File: src/rtl/tc_timer_pkg.sv
// tc_timer_pkg: shared direction/mode encodings and load-value saturation helper.
`default_nettype none

package tc_timer_pkg;

    typedef enum logic {
        DIR_UP   = 1'b0,
        DIR_DOWN = 1'b1
    } dir_e;

    typedef enum logic {
        MODE_WRAP    = 1'b0,
        MODE_ONESHOT = 1'b1
    } mode_e;

    function automatic int unsigned sat_digit(input int unsigned value, input int unsigned mod);
        return (value >= mod) ? (mod - 1) : value;
    endfunction

endpackage

`default_nettype wire

File: src/rtl/tc_digit.sv
// tc_digit: one radix-MOD counter digit with ripple carry/borrow in and out.
`default_nettype none

module tc_digit
    import tc_timer_pkg::*;
#(
    parameter int DW  = 4,
    parameter int MOD = 10
) (
    input  logic          clk,
    input  logic          rst,
    input  logic          i_step,
    input  dir_e          i_dir,
    input  logic          i_cin,
    input  logic          i_clr,
    input  logic          i_load,
    input  logic [DW-1:0] i_load_val,
    output logic [DW-1:0] o_digit,
    output logic          o_cout
);

    localparam logic [DW-1:0] C_MAX = DW'(MOD - 1);

    logic [DW-1:0] r_digit;
    logic [DW-1:0] w_wrap_val;
    logic          w_at_wrap;

    // The value that rolls over depends on direction: MOD-1 going up, 0 going down.
    assign w_wrap_val = (i_dir == DIR_DOWN) ? '0 : C_MAX;
    assign w_at_wrap  = (r_digit == w_wrap_val);
    assign o_cout     = i_cin && w_at_wrap;
    assign o_digit    = r_digit;

    always_ff @(posedge clk or posedge rst) begin
        if (rst) begin
            r_digit <= '0;
        end else if (i_clr) begin
            r_digit <= '0;
        end else if (i_load) begin
            r_digit <= DW'(sat_digit(32'(i_load_val), MOD));
        end else if (i_step && i_cin) begin
            if (w_at_wrap)
                r_digit <= (i_dir == DIR_DOWN) ? C_MAX : '0;
            else if (i_dir == DIR_DOWN)
                r_digit <= r_digit - 1'b1;
            else
                r_digit <= r_digit + 1'b1;
        end
    end

endmodule

`default_nettype wire

File: src/rtl/tc_timer.sv
// tc_timer: parametrised multi-digit up/down timer with prescaler, wrap/one-shot modes and carry pulse.
`default_nettype none

module tc_timer
    import tc_timer_pkg::*;
#(
    parameter int DIGITS   = 2,
    parameter int DW       = 4,
    parameter int MOD      = 10,
    parameter int PRESCALE = 1
) (
    input  logic                 clk,
    input  logic                 rst,
    input  logic                 en_i,
    input  logic                 clr_i,
    input  logic                 load_i,
    input  logic [DIGITS*DW-1:0] load_val_i,
    input  logic                 dir_i,
    input  logic                 mode_i,
    output logic [DIGITS*DW-1:0] count_o,
    output logic                 tick_o,
    output logic                 carry_o,
    output logic                 done_o
);

    localparam int PW = (PRESCALE > 1) ? $clog2(PRESCALE) : 1;
    localparam logic [PW-1:0] C_PRE_LAST = PW'(PRESCALE - 1);

    if (MOD < 2) begin : g_chk_mod_min
        $error("tc_timer: MOD must be at least 2");
    end
    if (MOD > (2 ** DW)) begin : g_chk_mod_max
        $error("tc_timer: MOD must fit in DW bits");
    end
    if (PRESCALE < 1) begin : g_chk_prescale
        $error("tc_timer: PRESCALE must be at least 1");
    end
    if (DIGITS < 1) begin : g_chk_digits
        $error("tc_timer: DIGITS must be at least 1");
    end

    logic [PW-1:0]   r_pre;
    logic            r_carry;
    logic            r_done;
    logic            w_run;
    logic            w_terminal;
    logic            w_hold;
    logic            w_step;
    logic            w_sync_reset;
    logic [DIGITS:0] w_carry;

    assign w_run        = en_i && !r_done;
    assign tick_o       = w_run && (r_pre == C_PRE_LAST);
    assign w_sync_reset = clr_i || load_i;

    // The final ripple carry is high exactly when every digit sits at its wrap value.
    assign w_carry[0]  = 1'b1;
    assign w_terminal  = w_carry[DIGITS];
    assign w_hold      = w_terminal && (mode_e'(mode_i) == MODE_ONESHOT);
    assign w_step      = tick_o && !w_hold;

    for (genvar gi = 0; gi < DIGITS; gi++) begin : g_digit
        tc_digit #(
            .DW  (DW),
            .MOD (MOD)
        ) u_digit (
            .clk        (clk),
            .rst        (rst),
            .i_step     (w_step),
            .i_dir      (dir_e'(dir_i)),
            .i_cin      (w_carry[gi]),
            .i_clr      (clr_i),
            .i_load     (load_i),
            .i_load_val (load_val_i[gi*DW +: DW]),
            .o_digit    (count_o[gi*DW +: DW]),
            .o_cout     (w_carry[gi+1])
        );
    end

    always_ff @(posedge clk or posedge rst) begin
        if (rst) begin
            r_pre   <= '0;
            r_carry <= 1'b0;
            r_done  <= 1'b0;
        end else if (w_sync_reset) begin
            r_pre   <= '0;
            r_carry <= 1'b0;
            r_done  <= 1'b0;
        end else begin
            if (w_run)
                r_pre <= (r_pre == C_PRE_LAST) ? '0 : r_pre + 1'b1;
            r_carry <= tick_o && w_terminal;
            if (tick_o && w_hold)
                r_done <= 1'b1;
        end
    end

    assign carry_o = r_carry;
    assign done_o  = r_done;

endmodule

`default_nettype wire

File: config.mk
export PLATFORM = ihp-sg13g2
export DESIGN_NAME = tc_timer
export DESIGN_NICKNAME = d
export VERILOG_FILES = /design/src/rtl/tc_timer_pkg.sv /design/src/rtl/tc_digit.sv /design/src/rtl/tc_timer.sv
export SDC_FILE = /design/constraint.sdc
export NUM_CORES = 1
export LEC_CHECK = 0
export BUFFER_PORTS_ARGS = -buffer_cell sg13g2_buf_2
export CORE_AREA = 18 18 81 84
export DETAILED_ROUTE_END_ITERATION = 10
export DIE_AREA = 0 0 99 102
export GPL_TIMING_DRIVEN = 1
export SLEW_MARGIN = 15
export SYNTH_ARGS = -nofsm -noshare
export SYNTH_HDL_FRONTEND = slang
export SYNTH_SLANG_ARGS = --single-unit
File: constraint.sdc
create_clock -name clk -period 1.8 [get_ports clk]
set_clock_uncertainty 0.15 [all_clocks]
set_input_delay 0.27 -clock clk [delete_from_list [all_inputs] [get_ports clk]]
set_output_delay 0.27 -clock clk [all_outputs]
set_load 0.02 [all_outputs]
==> flow_summary.yaml, run 1 <==
floorplan:
  die_y_um: 102
  core.rowCount: 17
  die-area_um2: 10100
  pin_count: 26
  core_area_um2: 4010
  start_util_pct: 39.4
  die_w_um: 99
  nWellTaps: 0
min_path:
  hp-class: "in2reg"
logic_synthesis:
  postSynthNetCount: 139
  synth_comb_area_leader: "simple AND/OR/NAND/NOR gates"
  synth-simple-area-share_pct: 36.2
  ys_seq_area_share_pct: 31.0
  netlist_area_um2: 1580
  synth-warning-count: 1
  yosys_most_used_dff: "dfrbpq_1"
  synth.most_common_cell: "o21ai_1"
  synth_top_area_share_pct: 31.0
  synth_cells: 124
  synthDistinctLibCells: 27
  syn_area_per_cell_um2: 12.7
  synth_top_cells_by_area: "dfrbpq_1 31%, o21ai_1 10%, nand3_1 9.2%"
  synth_seq_cells: 10
  synth_top_area_cell: "dfrbpq_1"
  synth_mux_area_share_pct: 1.15
  synth_xor_area_share_pct: 3.67
  synth_compound_area_share_pct: 19.9
  synthTopCellsByCount: "18 x o21ai_1, 16 x nand3_1, 11 x inv_1, 11 x nor2_1, 10 x dfrbpq_1"
worst_setup_path:
  crit_path_cell_trace: "buf_2 > buf_1 > nand2b_1 > o21ai_1 > nand3_1 > nor2_2 > xnor2_1 > a221oi_1"
  crit_slowest_cell: "nand3_1"
  cp.buffers_inverters: 2
  critPathRequiredTime_ns: 1.67
  start_kind: "input port"
  worstPathArrival_ns: 1.28
  worst-path-max-fanout: 6
  cp_top_family: "simple AND/OR/NAND/NOR gates"
  crit_type: "in2reg"
  end_kind: "flop"
  cp_slowest_stage_delay_ns: 0.23
timing:
  fin_ws_ns: 0.389
  maxSlewViolCount: 0
  finalCritPeriodShare_pct: 78.4
  setup_viol: 0
  fmax_mhz: 709
  hold-worst-slack_ns: 0.143
  tightest_slew_ns: 0.222
  max_slew_margin_pct: 91.1
  fanout_violations: 0
  tns_ns: 0
  finalCriticalPeriod_ns: 1.41
  finalHoldViolations: 0
  rsz0062_at_grt: "no"
grt:
  gr-usage-metal4_pct: 0
  grt_pass1_wl_um: 5620
  grt_pass1_vias: 939
  antenna_found_initial: 0
  overflow: 0
  metal2_usage_pct: 13.0
  track_usage_pct: 4.94
  busiest_layer: "Metal2"
  use_metal3_pct: 7.32
  grt_max_degree: 9
power_and_ir_drop:
  powerDensity_nw_per_um2: 293
  leakage_nw: 141
  vdd_ir_drop_max_mv: 0.680
cells_and_area:
  diodes: 0
  finalNetCount: 174
  finalInstanceArea_um2: 1840
  drive_gt1_share_pct: 21.0
  area_growth_pct: 16.3
routing:
  wirelength_um: 3430
  drt_iter0_markers: 64
  vias: 962
  detail_route.wl_per_cell_um: 21.8
  ant_nets: 0
  drc: 0
  drt_pass1_iterations: 4
  viasPerCell: 6.13
run_status:
  status: "complete, no violations"
cts:
  cts_tree: "done"
  cts-htree-levels: 1
  clock_path_buffers: 2
  postCtsResizedCells: 0
  clock_sink_count: 10
  holdBufCountCts: 0
  cts_buffers: 3
  clkTransAtPathRegs_ns: 0.05
  cts_setup_buffers: 0
  root_buffer: "buf_2"
  clkLatencyLatePin_ns: 0.16
run:
  maxCapViolations: 0
placed_design:
  pre_cts_ws_ns: 0.189
  place_area_um2: 1810
  gp_congestion: 0.451
  dpl.hpwl_um: 2830
  place.port_buffers: 25
[metal layers]
layer	wire length, um	share of wire [%]	vias up
Metal1	-	-	511
Metal2	1970	58	435
Metal5	0	0	-
Metal4	29	0.85	0
Metal3	1430	42	16
[flip-flops by register name, indices dropped and copies added (netlist names)]
name	count
done_o	1
g_digit.u_digit.o_digit	8
carry_o	1
[placed cells by master (no fill, tap or decap), types with 3 or more instances in the layout]
cell,netlist,layout
a21oi_1,4,4
a221oi_1,3,3
a22oi_1,4,4
and2_1,3,3
buf_1,3,10
buf_2,0,28
dfrbpq_1,10,10
inv_1,11,11
nand2_1,5,5
nand2b_1,7,7
nand3_1,16,16
nand3b_1,3,3
nor2_1,11,11
nor2b_1,3,3
nor3_1,5,5
o21ai_1,18,18
xnor2_1,3,3
[worst reg2reg max path: cells and delay by family (launching register included)]
kind                      cells  stage delay, ns
and+or+nand+nor               3            0.49
AOI/OAI and AO/OA             2            0.23
DFF                           1            0.28
xor gates and xnor gates      1            0.09
[worst paths after layout]
kind / startpoint / end / slack, ns / cells after the start
min in group asynchronous: rst / g_digit[0].u_digit.o_digit[0] / 0.19 / 2
max: dir_i / g_digit[1].u_digit.o_digit[0] / 0.39 / 8
max in group asynchronous: rst / carry_o / 1.02 / 3
min: clr_i / g_digit[1].u_digit.o_digit[3] / 0.14 / 2
max reg2reg: g_digit[0].u_digit.o_digit[0] / g_digit[1].u_digit.o_digit[0] / 0.42 / 6
min reg2reg: g_digit[1].u_digit.o_digit[3] / g_digit[1].u_digit.o_digit[3] / 0.17 / 2
[final cells by class]
type / count / area [um^2]
multi-input combinational: 98 / 962
inverter: 11 / 59.9
timing repair buffer: 35 / 299
sequential: 10 / 490
clock buffer: 3 / 27.2
fill: 263 / 2170
[stage by stage]
step | total power [mW] | util (%) | instances
6_report | 0.539 | 45.8 | 157
5_1_grt | 0.568 | 45.8 | 157
4_1_cts | 0.541 | 45.8 | 157
3_5_place_dp | 0.466 | 45.2 | 154
3_3_place_gp | 0.464 | 45.2 | 154
2_1_floorplan | 0.422 | - | 124
[logic make-up after synthesis]
logic type                count (synthesis)
buffers and inverters                    16
DFF                                      10
AOI/OAI and AO/OA                        31
and+or+nand+nor                          62
muxes                                     1
xor gates and xnor gates                  4
[power breakdown]
part | internal (mW) | total [mW] | switching [mW]
Combinational | 0.0565 | 0.135 | 0.0784
Sequential | 0.316 | 0.327 | 0.0116
Clock | 0.0331 | 0.0770 | 0.0438
Power figures use the tool's default switching activity.
==> run 2, diff against run 1 <==
==> constraint.sdc (replaced) <==
create_clock -name clk -period 1.4 [get_ports clk]
set_clock_uncertainty 0.15 [all_clocks]
set_input_delay 0.21 -clock clk [delete_from_list [all_inputs] [get_ports clk]]
set_output_delay 0.21 -clock clk [all_outputs]
set_load 0.02 [all_outputs]
==> run 2 against run 1 <==
Against the previous run:
- cell count is 1.9% higher
- non-clock buffer count rose by 3
- critical path depth shrank 2
- combinational power increased by 29%
- wire length grew 2.0%
- core utilization up 0.54 points
- sequential power rose by 29%
- global-route usage grew 0.063 points
- worst setup slack worse by 0.29 ns
- flip-flop and latch count unchanged
- first-iteration DRC count fell by 17%
- power up 28%
- largest power group unchanged
- highest routed layer unchanged
==> flow_summary.yaml, run 2 (synthesis gave the netlist of run 1 again) <==
worst_setup_path:
  crit_slowest_cell: "dfrbpq_1"
  crit_type: "reg2reg"
  reg2regPathDepth: 6
  end_kind: "flop"
  crit_path_cell_trace: "nor2b_2 > mux2_1 > and3_2 > a21oi_2 > or4_1 > nand3_1"
  start_kind: "flop"
  cp_slowest_stage_delay_ns: 0.25
  worstPathArrival_ns: 1.19
  ff2ff_setup_slack_ns: 0.10
  critPathRequiredTime_ns: 1.29
  worst-path-max-fanout: 7
placed_design:
  place_area_um2: 1830
  gp_congestion: 0.451
  dpl.hpwl_um: 2960
  place.port_buffers: 25
floorplan:
  pin_count: 26
  start_util_pct: 39.4
  die-area_um2: 10100
  core.rowCount: 17
  core_area_um2: 4010
  nWellTaps: 0
  die_y_um: 102
  die_w_um: 99
timing:
  max_slew_margin_pct: 91.7
  hold-worst-slack_ns: 0.0913
  tightest_slew_ns: 0.207
  tns_ns: 0
  rsz0062_at_grt: "no"
  finalCriticalPeriod_ns: 1.30
  finalHoldViolations: 0
  fanout_violations: 0
  maxSlewViolCount: 0
  finalCritPeriodShare_pct: 92.7
  setup_viol: 0
  fmax_mhz: 771
routing:
  drt_pass1_iterations: 4
  drc: 0
  drt_iter0_markers: 53
  viasPerCell: 5.93
  wirelength_um: 3500
  vias: 949
  detail_route.wl_per_cell_um: 21.8
  ant_nets: 0
cts:
  holdBufCountCts: 0
  postCtsResizedCells: 0
  clkTransAtPathRegs_ns: 0.05
  clock_path_buffers: 2
  root_buffer: "buf_2"
  cts-htree-levels: 1
  cts_buffers: 3
  cts_tree: "done"
  cts_setup_buffers: 0
  clkLatencyLatePin_ns: 0.16
  clock_sink_count: 10
cells_and_area:
  largest_reg_flops: 8
  drive_gt1_share_pct: 20.6
  diodes: 0
  area_growth_pct: 17.7
  final_cell_mix: "28 x buf_2, 18 x o21ai_1, 16 x nand3_1"
  finalNetCount: 177
  finalInstanceArea_um2: 1860
  final_common_cell: "buf_2"
grt:
  overflow: 0
  use_metal3_pct: 7.10
  busiest_layer: "Metal2"
  grt_pass1_wl_um: 5640
  grt_pass1_vias: 957
  gr-usage-metal4_pct: 0
  antenna_found_initial: 0
  metal2_usage_pct: 13.6
  grt_max_degree: 9
  track_usage_pct: 5.01
min_path:
  min_delay_path_depth: 2
  hp-class: "in2reg"
power_and_ir_drop:
  leakage_nw: 140
  vdd_ir_drop_max_mv: 0.689
  powerDensity_nw_per_um2: 372
run_status:
  status: "complete, no violations"
run:
  maxCapViolations: 0
## run 2: final cells by class
cell class	count	area [um^2]
multi-input cells	98	962
inverters	11	59.9
flip-flops and latches	10	490
clock buffers	3	27.2
fillers	267	2150
repair buffers	38	321
## run 2: report_power, final
group          switching (mW)  internal [mW]
combinational          0.0991         0.0744
clock                  0.0522         0.0424
sequential             0.0172          0.406
## run 2: stage by stage
stage | std cells | power (mW) | worst slack, ns | utilization [%]
floorplan | 124 | 0.543 | 0.112 | -
detailed placement | 157 | 0.603 | 0.0640 | 45.7
global route | 160 | 0.726 | 0.00403 | 46.4
finish | 160 | 0.692 | 0.102 | 46.4
global placement | 157 | 0.598 | 0.102 | 45.7
CTS | 160 | 0.694 | 0.103 | 46.4
## run 2: critical path: cells and delay by family, from the launching register on
kind | cells | cell delay (ns)
AND/OR/NAND/NOR | 4 | 0.55
flip-flops | 1 | 0.25
multiplexers | 1 | 0.12
AO/OA/AOI/OAI | 1 | 0.11
## run 2: path summary, 6_finish.rpt
check,startpoint,end
worst max-delay path,g_digit[1].u_digit.o_digit[0],g_digit[0].u_digit.o_digit[0]
max in group asynchronous,rst,g_digit[1].u_digit.o_digit[1]
worst min-delay path,clr_i,g_digit[1].u_digit.o_digit[3]
min in group asynchronous,rst,g_digit[0].u_digit.o_digit[0]
worst min register to register,done_o,done_o
worst max register to register,g_digit[1].u_digit.o_digit[0],g_digit[0].u_digit.o_digit[0]
## run 2: per-layer routing
metal | wire [um] | share of wire, % | vias up
Metal5 | 0 | 0 | -
Metal4 | 63 | 1.8 | 0
Metal3 | 1410 | 40 | 20
Metal2 | 2020 | 58 | 413
Metal1 | - | - | 516
==> run 3, diff against run 2 <==
--- a/config.mk
+++ b/config.mk
@@ -7,9 +7,11 @@
 export LEC_CHECK = 0
 export BUFFER_PORTS_ARGS = -buffer_cell sg13g2_buf_2
 export CORE_AREA = 18 18 81 84
+export CTS_CLUSTER_SIZE = 5
 export DETAILED_ROUTE_END_ITERATION = 10
 export DIE_AREA = 0 0 99 102
 export GPL_TIMING_DRIVEN = 1
+export SETUP_SLACK_MARGIN = 0.3
 export SLEW_MARGIN = 15
 export SYNTH_ARGS = -nofsm -noshare
 export SYNTH_HDL_FRONTEND = slang
==> run 3 against run 2 <==
Against the previous run:
- cell count grew 10%
- clock power grew 13%
- count of clock-buffer cells in the layout grew 1
- flip-flop and latch count is the same
- power grew 5.8%
- via count grew 9.0%
- critical path type unchanged
- non-clock buffer count grew 15
- sequential share of layout area shrank 1.7 points
==> flow_summary.yaml, run 3 (synthesis gave the netlist of run 1 again) <==
worst_setup_path:
  crit_type: "reg2reg"
  end_kind: "flop"
  cp_top_family: "simple AND/OR/NAND/NOR gates"
  critPathRequiredTime_ns: 1.27
  cp_slowest_stage_delay_ns: 0.22
  worst-path-max-fanout: 5
  rr_startpoint: "g_digit[1].u_digit.o_digit[0]"
  crit_slowest_cell: "dfrbpq_2"
  cp.buffers_inverters: 0
  worstPathArrival_ns: 1.08
  start_kind: "flop"
  crit_start: "g_digit[1].u_digit.o_digit[0]"
  crit_path_cell_trace: "nor2b_2 > mux2_1 > and3_2 > nor2_2 > xnor2_1 > a221oi_1"
grt:
  grt_pass1_vias: 1009
  antenna_found_initial: 0
  overflow: 0
  track_usage_pct: 5.16
  grt_pass1_wl_um: 5830
  grt_max_degree: 9
floorplan:
  die_w_um: 99
  core.rowCount: 17
  core_area_um2: 4010
  die_y_um: 102
  nWellTaps: 0
  die-area_um2: 10100
  start_util_pct: 39.4
  pin_count: 26
timing:
  tns_ns: 0
  rsz0062_at_grt: "yes"
  fin_ws_ns: 0.190
  fmax_mhz: 826
  tightest_slew_ns: 0.208
  maxSlewViolCount: 0
  setup_viol: 0
  finalHoldViolations: 0
  finalCriticalPeriod_ns: 1.21
  max_slew_margin_pct: 91.7
  fanout_violations: 0
  finalCritPeriodShare_pct: 86.5
cells_and_area:
  drive_gt1_share_pct: 28.4
  n_fill_cell: 239
  area_growth_pct: 28.4
  fin_cells: 176
  post-route-util_pct: 50.6
  diodes: 0
  largest_reg_flops: 8
  finalNetCount: 192
  final_common_cell: "buf_2"
  final_cell_mix: "34 x buf_2, 22 x buf_1, 18 x o21ai_1"
power_and_ir_drop:
  total_power_mw: 0.732
  vdd_ir_drop_max_mv: 0.936
  powerDensity_nw_per_um2: 361
  leakage_nw: 135
cts:
  clock_sink_count: 10
  cts-htree-levels: 1
  clkTransAtPathRegs_ns: 0.05
  clkLatencyLatePin_ns: 0.16
  cts_tree: "done"
  cts_buffers: 3
  root_buffer: "buf_2"
  clock_path_buffers: 2
routing:
  drt_iter0_markers: 68
  wirelength_um: 3720
  detail_route.wl_per_cell_um: 21.2
  vias: 1034
  ant_nets: 0
  drt_pass1_iterations: 4
  viasPerCell: 5.88
  drc: 0
placed_design:
  dp_cells: 155
  gp_congestion: 0.454
  place.port_buffers: 25
  dpl.hpwl_um: 2860
  pre_cts_ws_ns: 0.0737
min_path:
  worstHoldStart: "clr_i"
  hp-class: "in2reg"
run:
  maxCapViolations: 0
run_status:
  status: "complete, no violations"
-- run 3: cell count changes in the layout (fill, tap and decap cells not counted) --
cell / before / now
dfrbpq_2: 0 / 5
inv_1: 11 / 9
nor2_1: 11 / 9
dfrbpq_1: 10 / 5
buf_1: 13 / 22
nor2_2: 1 / 3
a21oi_1: 4 / 3
inv_2: 0 / 2
a21oi_2: 1 / 2
buf_8: 0 / 1
buf_2: 28 / 34
-- run 3: path summary, 6_finish.rpt --
| path | end | slack [ns] | cells after the start |
|---|---|---|---|
| max | g_digit[1].u_digit.o_digit[0] | 0.19 | 6 |
| min | g_digit[1].u_digit.o_digit[3] | 0.08 | 2 |
| max reg2reg | g_digit[1].u_digit.o_digit[0] | 0.19 | 6 |
| min reg2reg | g_digit[1].u_digit.o_digit[3] | 0.20 | 2 |
| max in group asynchronous | g_digit[1].u_digit.o_digit[2] | 0.68 | 3 |
| min in group asynchronous | g_digit[0].u_digit.o_digit[0] | 0.21 | 2 |
-- run 3: where the power goes --
part	switching [mW]	total (mW)	internal, mW
registers	0.0151	0.425	0.410
clock network	0.0569	0.107	0.0505
logic	0.110	0.200	0.0902
total	0.182	0.732	0.550
-- run 3: stage by stage --
stage	area, um^2	hold WS [ns]
global placement	1830	0.178
global route	2030	0.0810
detailed placement	1830	0.182
CTS	1990	0.0775
floorplan	1590	0.113
finish	2030	0.0845
-- run 3: repair_timing --
item	in CTS	in global routing
endpoints found under the setup margin	9	11
gates resized for setup	6	3
hold buffers	0	0
setup buffers	13	4
pin swaps	15	12
-- run 3: cell type report --
type	count	area, um^2	area share (%)
Multi-Input combinational cell	98	974	48.0
Sequential cell	10	499	24.6
Clock buffer	4	34.5	1.70
Timing Repair Buffer	53	457	22.5
Inverter	11	63.5	3.13
-- run 3: worst register-to-register path, stage delays in order, from the launching register on --
cell and delay (ns):
dfrbpq_2 0.22, nor2b_2 0.12, mux2_1 0.12, and3_2 0.17, nor2_2 0.07, xnor2_1 0.09
a221oi_1 0.13
-- run 3: layer usage --
layer | global-route usage (%) | part of all wire, % | vias up | wire (um)
Metal1 | - | - | 547 | -
Metal2 | 14.2 | 58 | 460 | 2160
Metal3 | 7.21 | 39 | 27 | 1470
Metal4 | 0 | 2.6 | 0 | 95
Metal5 | 0 | 0 | - | 0
